--- src/rtl/alu_arbiter_if.sv ---
// Bundle of request, response and shared-ALU signals for alu_arbiter.
// slave is the arbiter side, master is the requester/ALU side.
interface alu_arbiter_if;
    logic        req0_valid, req0_ready, req1_valid, req1_ready;
    logic [31:0] req0_a, req0_b, req1_a, req1_b;
    logic [3:0]  req0_ctrl, req1_ctrl;
    logic [4:0]  req0_shamt, req1_shamt;
    logic        rsp0_valid, rsp0_ready, rsp1_valid, rsp1_ready;
    logic [31:0] rsp_data;
    logic        rsp_zero;
    logic [31:0] alu_a, alu_b, alu_out;
    logic [3:0]  alu_ctrl;
    logic [4:0]  alu_shamt;
    logic        alu_zero;
    logic        busy;
    logic [15:0] ops_done;

    modport slave (
        input  req0_valid, req0_a, req0_b, req0_ctrl, req0_shamt,
        input  req1_valid, req1_a, req1_b, req1_ctrl, req1_shamt,
        output req0_ready, req1_ready,
        output rsp0_valid, rsp1_valid, rsp_data, rsp_zero,
        input  rsp0_ready, rsp1_ready,
        output alu_a, alu_b, alu_ctrl, alu_shamt,
        input  alu_out, alu_zero,
        output busy, ops_done
    );

    modport master (
        output req0_valid, req0_a, req0_b, req0_ctrl, req0_shamt,
        output req1_valid, req1_a, req1_b, req1_ctrl, req1_shamt,
        input  req0_ready, req1_ready,
        input  rsp0_valid, rsp1_valid, rsp_data, rsp_zero,
        output rsp0_ready, rsp1_ready,
        input  alu_a, alu_b, alu_ctrl, alu_shamt,
        output alu_out, alu_zero,
        input  busy, ops_done
    );
endinterface

--- src/rtl/alu_arbiter.sv ---
// Two-requester round-robin arbiter in front of a shared combinational ALU.
// One operation in flight at a time: IDLE -> EXEC -> RESP -> IDLE.
module alu_arbiter (
    input  logic         clk,
    input  logic         reset,
    alu_arbiter_if.slave bus
);
    typedef enum logic [1:0] {IDLE, EXEC, RESP} state_t;

    state_t      state;
    logic        prio;
    logic        idx;
    logic [31:0] op_a, op_b;
    logic [3:0]  op_ctrl;
    logic [4:0]  op_shamt;
    logic [31:0] rsp_data_q;
    logic        rsp_zero_q;
    logic [15:0] ops_cnt;

    logic sel1, acc0, acc1, rsp_done;

    // Port 1 wins when it is the only requester or when both ask and prio points at it.
    assign sel1     = bus.req1_valid & (~bus.req0_valid | prio);
    assign acc0     = (state == IDLE) & ~reset & bus.req0_valid & ~sel1;
    assign acc1     = (state == IDLE) & ~reset & sel1;
    assign rsp_done = (state == RESP) & (idx ? bus.rsp1_ready : bus.rsp0_ready);

    assign bus.req0_ready = acc0;
    assign bus.req1_ready = acc1;
    assign bus.rsp0_valid = (state == RESP) & ~idx;
    assign bus.rsp1_valid = (state == RESP) & idx;
    assign bus.rsp_data   = rsp_data_q;
    assign bus.rsp_zero   = rsp_zero_q;
    assign bus.alu_a      = op_a;
    assign bus.alu_b      = op_b;
    assign bus.alu_ctrl   = op_ctrl;
    assign bus.alu_shamt  = op_shamt;
    assign bus.busy       = (state != IDLE);
    assign bus.ops_done   = ops_cnt;

    always_ff @(posedge clk) begin
        if (reset) begin
            state      <= IDLE;
            prio       <= 1'b0;
            idx        <= 1'b0;
            op_a       <= '0;
            op_b       <= '0;
            op_ctrl    <= '0;
            op_shamt   <= '0;
            rsp_data_q <= '0;
            rsp_zero_q <= 1'b0;
            ops_cnt    <= '0;
        end else begin
            case (state)
                IDLE: if (acc0 | acc1) begin
                    op_a     <= acc1 ? bus.req1_a     : bus.req0_a;
                    op_b     <= acc1 ? bus.req1_b     : bus.req0_b;
                    op_ctrl  <= acc1 ? bus.req1_ctrl  : bus.req0_ctrl;
                    op_shamt <= acc1 ? bus.req1_shamt : bus.req0_shamt;
                    idx      <= acc1;
                    state    <= EXEC;
                end
                EXEC: begin
                    rsp_data_q <= bus.alu_out;
                    rsp_zero_q <= bus.alu_zero;
                    state      <= RESP;
                end
                RESP: if (rsp_done) begin
                    ops_cnt <= ops_cnt + 16'd1;
                    prio    <= ~idx;
                    state   <= IDLE;
                end
                default: state <= IDLE;
            endcase
        end
    end
endmodule

--- src/flat_wrapper.sv ---
// flat-port wrapper written by rule: the top's interface ports become plain ports
module alu_arbiter_flat 
  (clk, reset, bus_req0_valid, bus_req0_a, bus_req0_b, bus_req0_ctrl, bus_req0_shamt, bus_req1_valid, bus_req1_a, bus_req1_b, bus_req1_ctrl, bus_req1_shamt, bus_req0_ready, bus_req1_ready, bus_rsp0_valid, bus_rsp1_valid, bus_rsp_data, bus_rsp_zero, bus_rsp0_ready, bus_rsp1_ready, bus_alu_a, bus_alu_b, bus_alu_ctrl, bus_alu_shamt, bus_alu_out, bus_alu_zero, bus_busy, bus_ops_done);
  alu_arbiter_if bus_i ();
  input  logic clk;
  input  logic reset;
  input wire logic [$bits(bus_i.req0_valid)-1:0] bus_req0_valid;
  input wire logic [$bits(bus_i.req0_a)-1:0] bus_req0_a;
  input wire logic [$bits(bus_i.req0_b)-1:0] bus_req0_b;
  input wire logic [$bits(bus_i.req0_ctrl)-1:0] bus_req0_ctrl;
  input wire logic [$bits(bus_i.req0_shamt)-1:0] bus_req0_shamt;
  input wire logic [$bits(bus_i.req1_valid)-1:0] bus_req1_valid;
  input wire logic [$bits(bus_i.req1_a)-1:0] bus_req1_a;
  input wire logic [$bits(bus_i.req1_b)-1:0] bus_req1_b;
  input wire logic [$bits(bus_i.req1_ctrl)-1:0] bus_req1_ctrl;
  input wire logic [$bits(bus_i.req1_shamt)-1:0] bus_req1_shamt;
  output wire logic [$bits(bus_i.req0_ready)-1:0] bus_req0_ready;
  output wire logic [$bits(bus_i.req1_ready)-1:0] bus_req1_ready;
  output wire logic [$bits(bus_i.rsp0_valid)-1:0] bus_rsp0_valid;
  output wire logic [$bits(bus_i.rsp1_valid)-1:0] bus_rsp1_valid;
  output wire logic [$bits(bus_i.rsp_data)-1:0] bus_rsp_data;
  output wire logic [$bits(bus_i.rsp_zero)-1:0] bus_rsp_zero;
  input wire logic [$bits(bus_i.rsp0_ready)-1:0] bus_rsp0_ready;
  input wire logic [$bits(bus_i.rsp1_ready)-1:0] bus_rsp1_ready;
  output wire logic [$bits(bus_i.alu_a)-1:0] bus_alu_a;
  output wire logic [$bits(bus_i.alu_b)-1:0] bus_alu_b;
  output wire logic [$bits(bus_i.alu_ctrl)-1:0] bus_alu_ctrl;
  output wire logic [$bits(bus_i.alu_shamt)-1:0] bus_alu_shamt;
  input wire logic [$bits(bus_i.alu_out)-1:0] bus_alu_out;
  input wire logic [$bits(bus_i.alu_zero)-1:0] bus_alu_zero;
  output wire logic [$bits(bus_i.busy)-1:0] bus_busy;
  output wire logic [$bits(bus_i.ops_done)-1:0] bus_ops_done;
  assign bus_i.req0_valid = bus_req0_valid;
  assign bus_i.req0_a = bus_req0_a;
  assign bus_i.req0_b = bus_req0_b;
  assign bus_i.req0_ctrl = bus_req0_ctrl;
  assign bus_i.req0_shamt = bus_req0_shamt;
  assign bus_i.req1_valid = bus_req1_valid;
  assign bus_i.req1_a = bus_req1_a;
  assign bus_i.req1_b = bus_req1_b;
  assign bus_i.req1_ctrl = bus_req1_ctrl;
  assign bus_i.req1_shamt = bus_req1_shamt;
  assign bus_req0_ready = bus_i.req0_ready;
  assign bus_req1_ready = bus_i.req1_ready;
  assign bus_rsp0_valid = bus_i.rsp0_valid;
  assign bus_rsp1_valid = bus_i.rsp1_valid;
  assign bus_rsp_data = bus_i.rsp_data;
  assign bus_rsp_zero = bus_i.rsp_zero;
  assign bus_i.rsp0_ready = bus_rsp0_ready;
  assign bus_i.rsp1_ready = bus_rsp1_ready;
  assign bus_alu_a = bus_i.alu_a;
  assign bus_alu_b = bus_i.alu_b;
  assign bus_alu_ctrl = bus_i.alu_ctrl;
  assign bus_alu_shamt = bus_i.alu_shamt;
  assign bus_i.alu_out = bus_alu_out;
  assign bus_i.alu_zero = bus_alu_zero;
  assign bus_busy = bus_i.busy;
  assign bus_ops_done = bus_i.ops_done;
  alu_arbiter u_core (.clk(clk), .reset(reset), .bus(bus_i));
endmodule
--- config.mk ---
export PLATFORM = ihp-sg13g2
export DESIGN_NAME = alu_arbiter_flat
export DESIGN_NICKNAME = d
export VERILOG_FILES = /design/src/rtl/alu_arbiter_if.sv /design/src/rtl/alu_arbiter.sv /design/src/flat_wrapper.sv
export SDC_FILE = /design/constraint.sdc
export NUM_CORES = 1
export LEC_CHECK = 0
export BUFFER_PORTS_ARGS = -buffer_cell sg13g2_buf_1
export CELL_PAD_IN_SITES_DETAIL_PLACEMENT = 0
export CELL_PAD_IN_SITES_GLOBAL_PLACEMENT = 2
export CORE_ASPECT_RATIO = 0.75
export CORE_MARGIN = 20
export CORE_UTILIZATION = 30
export CTS_CLUSTER_DIAMETER = 80
export CTS_CLUSTER_SIZE = 5
export DETAILED_ROUTE_END_ITERATION = 16
export GPL_TIMING_DRIVEN = 0
export PLACE_DENSITY = 0.79
export SETUP_SLACK_MARGIN = 0.05
export SYNTH_ARGS = -nofsm -noshare
export SYNTH_HDL_FRONTEND = slang
export SYNTH_SLANG_ARGS = --single-unit
--- constraint.sdc ---
create_clock -name clk -period 1.6 [get_ports clk]
set_clock_uncertainty 0.05 [all_clocks]
set_input_delay 0.08 -clock clk [delete_from_list [all_inputs] [get_ports clk]]
set_output_delay 0.08 -clock clk [all_outputs]
set_load 0.02 [all_outputs]
==> run metrics, run 1 <==
Metal4 WL=908 um; DRC=0; Final Setup Violations=0; largest cells by area after synthesis=dfrbpq_1 54%, o21ai_1 12%, a21oi_1 9.2%, nand3b_1 8.4%, nand2_1 4.9%; maximum number of pins on one net before global-route repair=17; CP Launch Type=register; WP data required=1470 ps; Yosys warning count=1; first-pass GRT wire length=58900 um; DPL Wire Length=30590 um; Tapcells=0; hold crit path type=in -> reg; most frequent cell after synthesis=o21ai_1; max-fanout violation count=1; vias post-DR=7312; CTS H-tree lvls=5; Antenna Nets Post-Route=0; Hold Path Depth=5; crit path max fanout=8; Tcrit/Tclk final=89.93%; die area=0.05548 mm2; Metal3 wire len=17680 um; total CTS buffers=49; initial antenna violation count=0; Metal2 wire length=21170 um; Mapped Cells=687; Avg Inst Size Synth=16.64 um2; final wirelength=39770 um; Lkg Pwr=1244 nW; Slew @ Worst Pin=247.2 ps; share of layout cells above drive strength 1=7.525%; post-layout min period=1439 ps; Initial Utilization=30.53%; row count=44; R2R cell count=9; Final Hold Fails=0; clock tree buffer depth=3; sequential share of power=45.3%; Fin Hold WS=20.25 ps; number of synthesized register bits=126; Mapped Area=0.01143 mm2; drt pass-1 iters=4; Finished Core Util=52.66%; relative max-transition margin=90.14%; Power Internal=0.008287 W; I/O pin count=312; clock root buffer=buf_8; vias per cell=5.142; Total GRT Usage=9.351%; GP Congestion=0.5719; CTS sink cnt=126; kind of critical path=reg -> out; DR iter-0 viols=245; Sw Ratio=20.43%; chip height=209.0 um; vias in the first global route=7910; fmax=695.0 MHz; Synth Flop Type=dfrbpq_1; RSZ-0062 raised after global routing=yes; final max-slew violation count=0; critical path capture point type=primary output; Synth top area share=54.00%; Core Region=0.03744 mm2; Port Buffers=309; insertion delay to the later sink of the worst-skew pair=360 ps; max cap viols=0; grt ovf=0; leading area contributor after synthesis=dfrbpq_1; total power=0.01042 W; status=finished, violations left; diode count=0; routed length per instance=27.97 um; violated checks=fanout limit; Reg clk slew, reported paths=20 ps; combinational share of power=14.3%; Die X=265.4 um; CTS tree=done; worst vdd ir=14.25 mV; area delta synth->final=72.49%; NumNets Final=1607; Seq/Total Area, Yosys=54.00%; CP arrival=1310 ps; Clock power frac=40.4%; Synth cell types=25; Post-synth top cells=153 x o21ai_1, 126 x dfrbpq_1, 116 x a21oi_1; Filler cells=2184; pwr/cell area=528.3 mW/mm2; Net Sw Power=0.002128 W
==> final cells by class <==
cell class                 instances  area [um2]  share of cell area [%]
sequential                       126        6176                   31.32
timing repair buffer             559        5828                   29.56
multi-input combinational        480        4592                   23.29
clock buffer                      49        1504                   7.629
tie                              126       914.5                   4.638
buffer                            72       645.9                   3.276
inverter                           8       45.36                  0.2301
clock inverter                     2       10.89                 0.05521
==> power groups by stage <==
| stage | Clock, W | Combinational (W) | Sequential, W |
|---|---|---|---|
| after floorplan | 0 | 0.000501 | 0.00489 |
| after global placement | 0 | 0.00110 | 0.00475 |
| after detailed placement | 0 | 0.00115 | 0.00475 |
| after CTS | 0.00426 | 0.00146 | 0.00472 |
| after global routing | 0.00444 | 0.00163 | 0.00474 |
| final | 0.00421 | 0.00149 | 0.00472 |
==> state kept, by name, indices dropped and copies added (netlist names) <==
signal / count
u_core.bus.rsp_zero: 1
u_core.bus.alu_ctrl: 4
u_core.bus.alu_b: 32
u_core.bus.ops_done: 16
u_core.state: 2
u_core.prio: 1
u_core.idx: 1
u_core.bus.rsp_data: 32
u_core.bus.alu_a: 32
u_core.bus.alu_shamt: 5
==> stage by stage <==
| step | setup WS, ps | area [um2] | TNS [ps] | cells |
|---|---|---|---|---|
| 5_1_grt | 16.04 | 19720 | 0 | 1422 |
| 6_report | 161.1 | 19720 | 0 | 1422 |
| 4_1_cts | 9.398 | 19600 | 0 | 1419 |
| 3_3_place_gp | 311.0 | 14580 | 0 | 1121 |
| 2_1_floorplan | 374.3 | 12340 | 0 | 812 |
| 3_5_place_dp | -98.37 | 15020 | -3009 | 1182 |
==> cells in the final DEF (no fill, tap or decap), drive strengths merged <==
cell type	synthesis	routed
tiehi	1	126
dlygate4sd3	0	184
xor2	2	2
or3	2	2
nand3	5	5
nor3	4	4
nand2	77	77
or2	2	2
and2	3	3
nand3b	76	76
inv	8	10
nor2b	8	8
and4	2	2
nand4	4	4
dfrbpq	126	126
nor2	12	12
nand2b	2	2
xnor2	2	2
mux2	7	7
nor4	3	3
o21ai	153	153
a21oi	116	116
buf	72	496
==> worst max-delay path: stages (launching register included) <==
cell and delay, ps:
dfrbpq_2 190, nor3_2 110, nand3_1 110, buf_2 100, buf_8 80, buf_8 90
buf_8 80, buf_8 80, inv_2 40, buf_8 70
==> cell families (layout without fill, tap and decap cells) <==
kind of cell	after synthesis	after routing	share of synthesized area, %
buffers and inverters	80	690	5.762
other	1	126	0.06349
multiplexers	7	7	1.111
XOR/XNOR	4	4	0.5079
flip-flops	126	126	54.00
AND/OR/NAND/NOR	200	200	17.21
AO/OA/AOI/OAI	269	269	21.35
==> per-layer routing <==
metal / global-route usage, % / part of all wire (%) / up-vias
Metal5: 0 / 0.023 / -
Metal4: 0.09200 / 2.3 / 2
Metal3: 15.29 / 44 / 125
Metal2: 22.70 / 53 / 3317
Metal1: - / - / 3868
==> repair_timing <==
action | CTS | global route
hold endpoints to repair | 108 | 0
resized for setup | 17 | 21
pin swaps | 2 | 2
setup buffers | 2 | 3
endpoints found under the setup margin | 54 | 70
hold buffers | 184 | 0
==> final timing paths <==
path	end	startpoint	slack [ps]
setup / recovery	bus_req1_ready	u_core.state[1]$_SDFFE_PP0P_	160
setup reg to reg	u_core.bus.alu_a[5]$_SDFFE_PP0P_	u_core.state[1]$_SDFFE_PP0P_	170
hold / removal	u_core.bus.alu_b[31]$_SDFFE_PP0P_	reset	20
hold reg to reg	u_core.bus.rsp_data[12]$_SDFFE_PP0P_	u_core.bus.rsp_data[12]$_SDFFE_PP0P_	240
(Power assumes the default switching activity.)
==> run 2: changes to the inputs <==
==> constraint.sdc (replaced) <==
create_clock -name clk -period 1.51 [get_ports clk]
set_clock_uncertainty 0.05 [all_clocks]
set_input_delay 0.0755 -clock clk [delete_from_list [all_inputs] [get_ports clk]]
set_output_delay 0.0755 -clock clk [all_outputs]
set_load 0.02 [all_outputs]
==> run metrics, run 2 (synthesized netlist as in run 1, its figures left out) <==
area delta synth->final=75.40%; Reg clk slew, reported paths=20 ps; share of layout cells above drive strength 1=8.467%; total power=0.01109 W; total CTS buffers=49; CTS H-tree lvls=5; Initial Utilization=30.53%; pwr/cell area=552.9 mW/mm2; row count=44; grt ovf=0; initial antenna violation count=0; Filler cells=2149; kind of critical path=reg -> out; vias in the first global route=7922; diode count=0; Tcrit/Tclk final=90.83%; insertion delay to the later sink of the worst-skew pair=360 ps; DRC=0; Core Region=0.03744 mm2; Placement Cell Area=0.01502 mm2; Total GRT Usage=9.337%; Port Buffers=309; Finished Core Util=53.55%; crit path max fanout=7; vias post-DR=7329; max-fanout violation count=1; most frequent CP cell=buf_16; most common cell after layout, fill and taps aside=buf_1; maximum number of pins on one net before global-route repair=17; post-layout min period=1372 ps; clock tree buffer depth=3; Tapcells=0; fmax=729.1 MHz; die area=0.05548 mm2; Antenna Nets Post-Route=0; worst vdd ir=15.13 mV; Die X=265.4 um; GP Congestion=0.5719; Slew @ Worst Pin=245.8 ps; commonest cells after routing, fill and taps aside=393 x buf_1, 184 x dlygate4sd3_1, 153 x o21ai_1; chip height=209.0 um; WP data required=1380 ps; CTS tree=done; hold crit path type=in -> reg; RSZ-0062 raised after global routing=yes; Cell Chain, Critical Path=nor3_2 -> nand3_1 -> buf_2 -> buf_8 -> buf_16 -> buf_16 -> buf_16 -> inv_8 -> buf_16; relative max-transition margin=90.20%; CP max-delay cell=dfrbpq_2; NumNets Final=1614; critical path capture point type=primary output; final wirelength=39920 um; Final WS setup=138.5 ps; crit-path max cell delay=180 ps; Final Hold Fails=0; drt pass-1 iters=4; routed length per instance=27.94 um; vias per cell=5.129; CTS sink cnt=126; DR iter-0 viols=253; DP Worst Slack=-188.4 ps; DPL Wire Length=30590 um; violated checks=fanout limit; final max-slew violation count=0; max cap viols=0; CP arrival=1250 ps; CP Launch Type=register; status=finished, violations left; clock root buffer=buf_8; Lkg Pwr=1235 nW; first-pass GRT wire length=58850 um; Final Setup Violations=0; Final Cell Area=0.02005 mm2; I/O pin count=312
==> run 2: cell count changes in the layout (fill, tap and decap cells not counted), sizes merged <==
cell  previous run  this run
buf            496       503
==> run 2: final cells by class <==
type / count / area, um2 / share of cell area, %
Clock buffer: 49 / 1504 / 7.502
Tie cell: 126 / 914.5 / 4.561
Multi-Input combinational cell: 480 / 4643 / 23.16
Buffer: 72 / 673.1 / 3.357
Inverter: 8 / 56.25 / 0.2805
Sequential cell: 126 / 6178 / 30.81
Clock inverter: 2 / 10.89 / 0.05430
Timing Repair Buffer: 566 / 6069 / 30.27
==> run 2: through the flow <==
step,hold WS (ps),TNS [ps],cells
after floorplan,131.3,0,812
after global routing,26.87,0,1429
after global placement,191.5,0,1121
after detailed placement,194.2,-7756,1182
final,15.20,0,1429
after CTS,6.224,0,1421
==> run 2: path summary, 6_finish.rpt <==
check / start / to / slack [ps] / cells after the start
setup / recovery: u_core.state[1]$_SDFFE_PP0P_ / bus_req1_ready / 140 / 9
hold / removal: reset / u_core.bus.alu_b[31]$_SDFFE_PP0P_ / 20 / 5
setup reg to reg: u_core.state[1]$_SDFFE_PP0P_ / u_core.bus.alu_b[19]$_SDFFE_PP0P_ / 150 / 10
hold reg to reg: u_core.bus.rsp_data[12]$_SDFFE_PP0P_ / u_core.bus.rsp_data[12]$_SDFFE_PP0P_ / 240 / 2
==> run 2: report_power, final <==
group | internal (W) | switching (W)
Clock | 0.00314 | 0.00132
Sequential | 0.00491 | 0.0000963
Combinational | 0.000774 | 0.000850
==> run 2: what timing repair did <==
| action | 4_1_cts | 5_1_grt |
|---|---|---|
| setup endpoints to repair | 68 | 79 |
| pin swaps | 2 | 3 |
| hold buffers | 184 | 0 |
| endpoints found under the hold margin | 108 | 0 |
| resized for setup | 32 | 45 |
| setup buffers | 4 | 8 |
==> run 2: critical path, delay by kind of cell (launching register included) <==
kind          cells  cell delay (ps)
flops             1              180
simple gates      2              220
buf+inv           7              480
==> run 2: metal layers <==
metal	global-route usage (%)	share of wire (%)	wire length (um)	vias to the layer above
Metal2	22.68	53	21120	3316
Metal1	-	-	-	3882
Metal5	0	0	0	-
Metal4	0.09200	2.6	1019	0
Metal3	15.25	45	17790	131
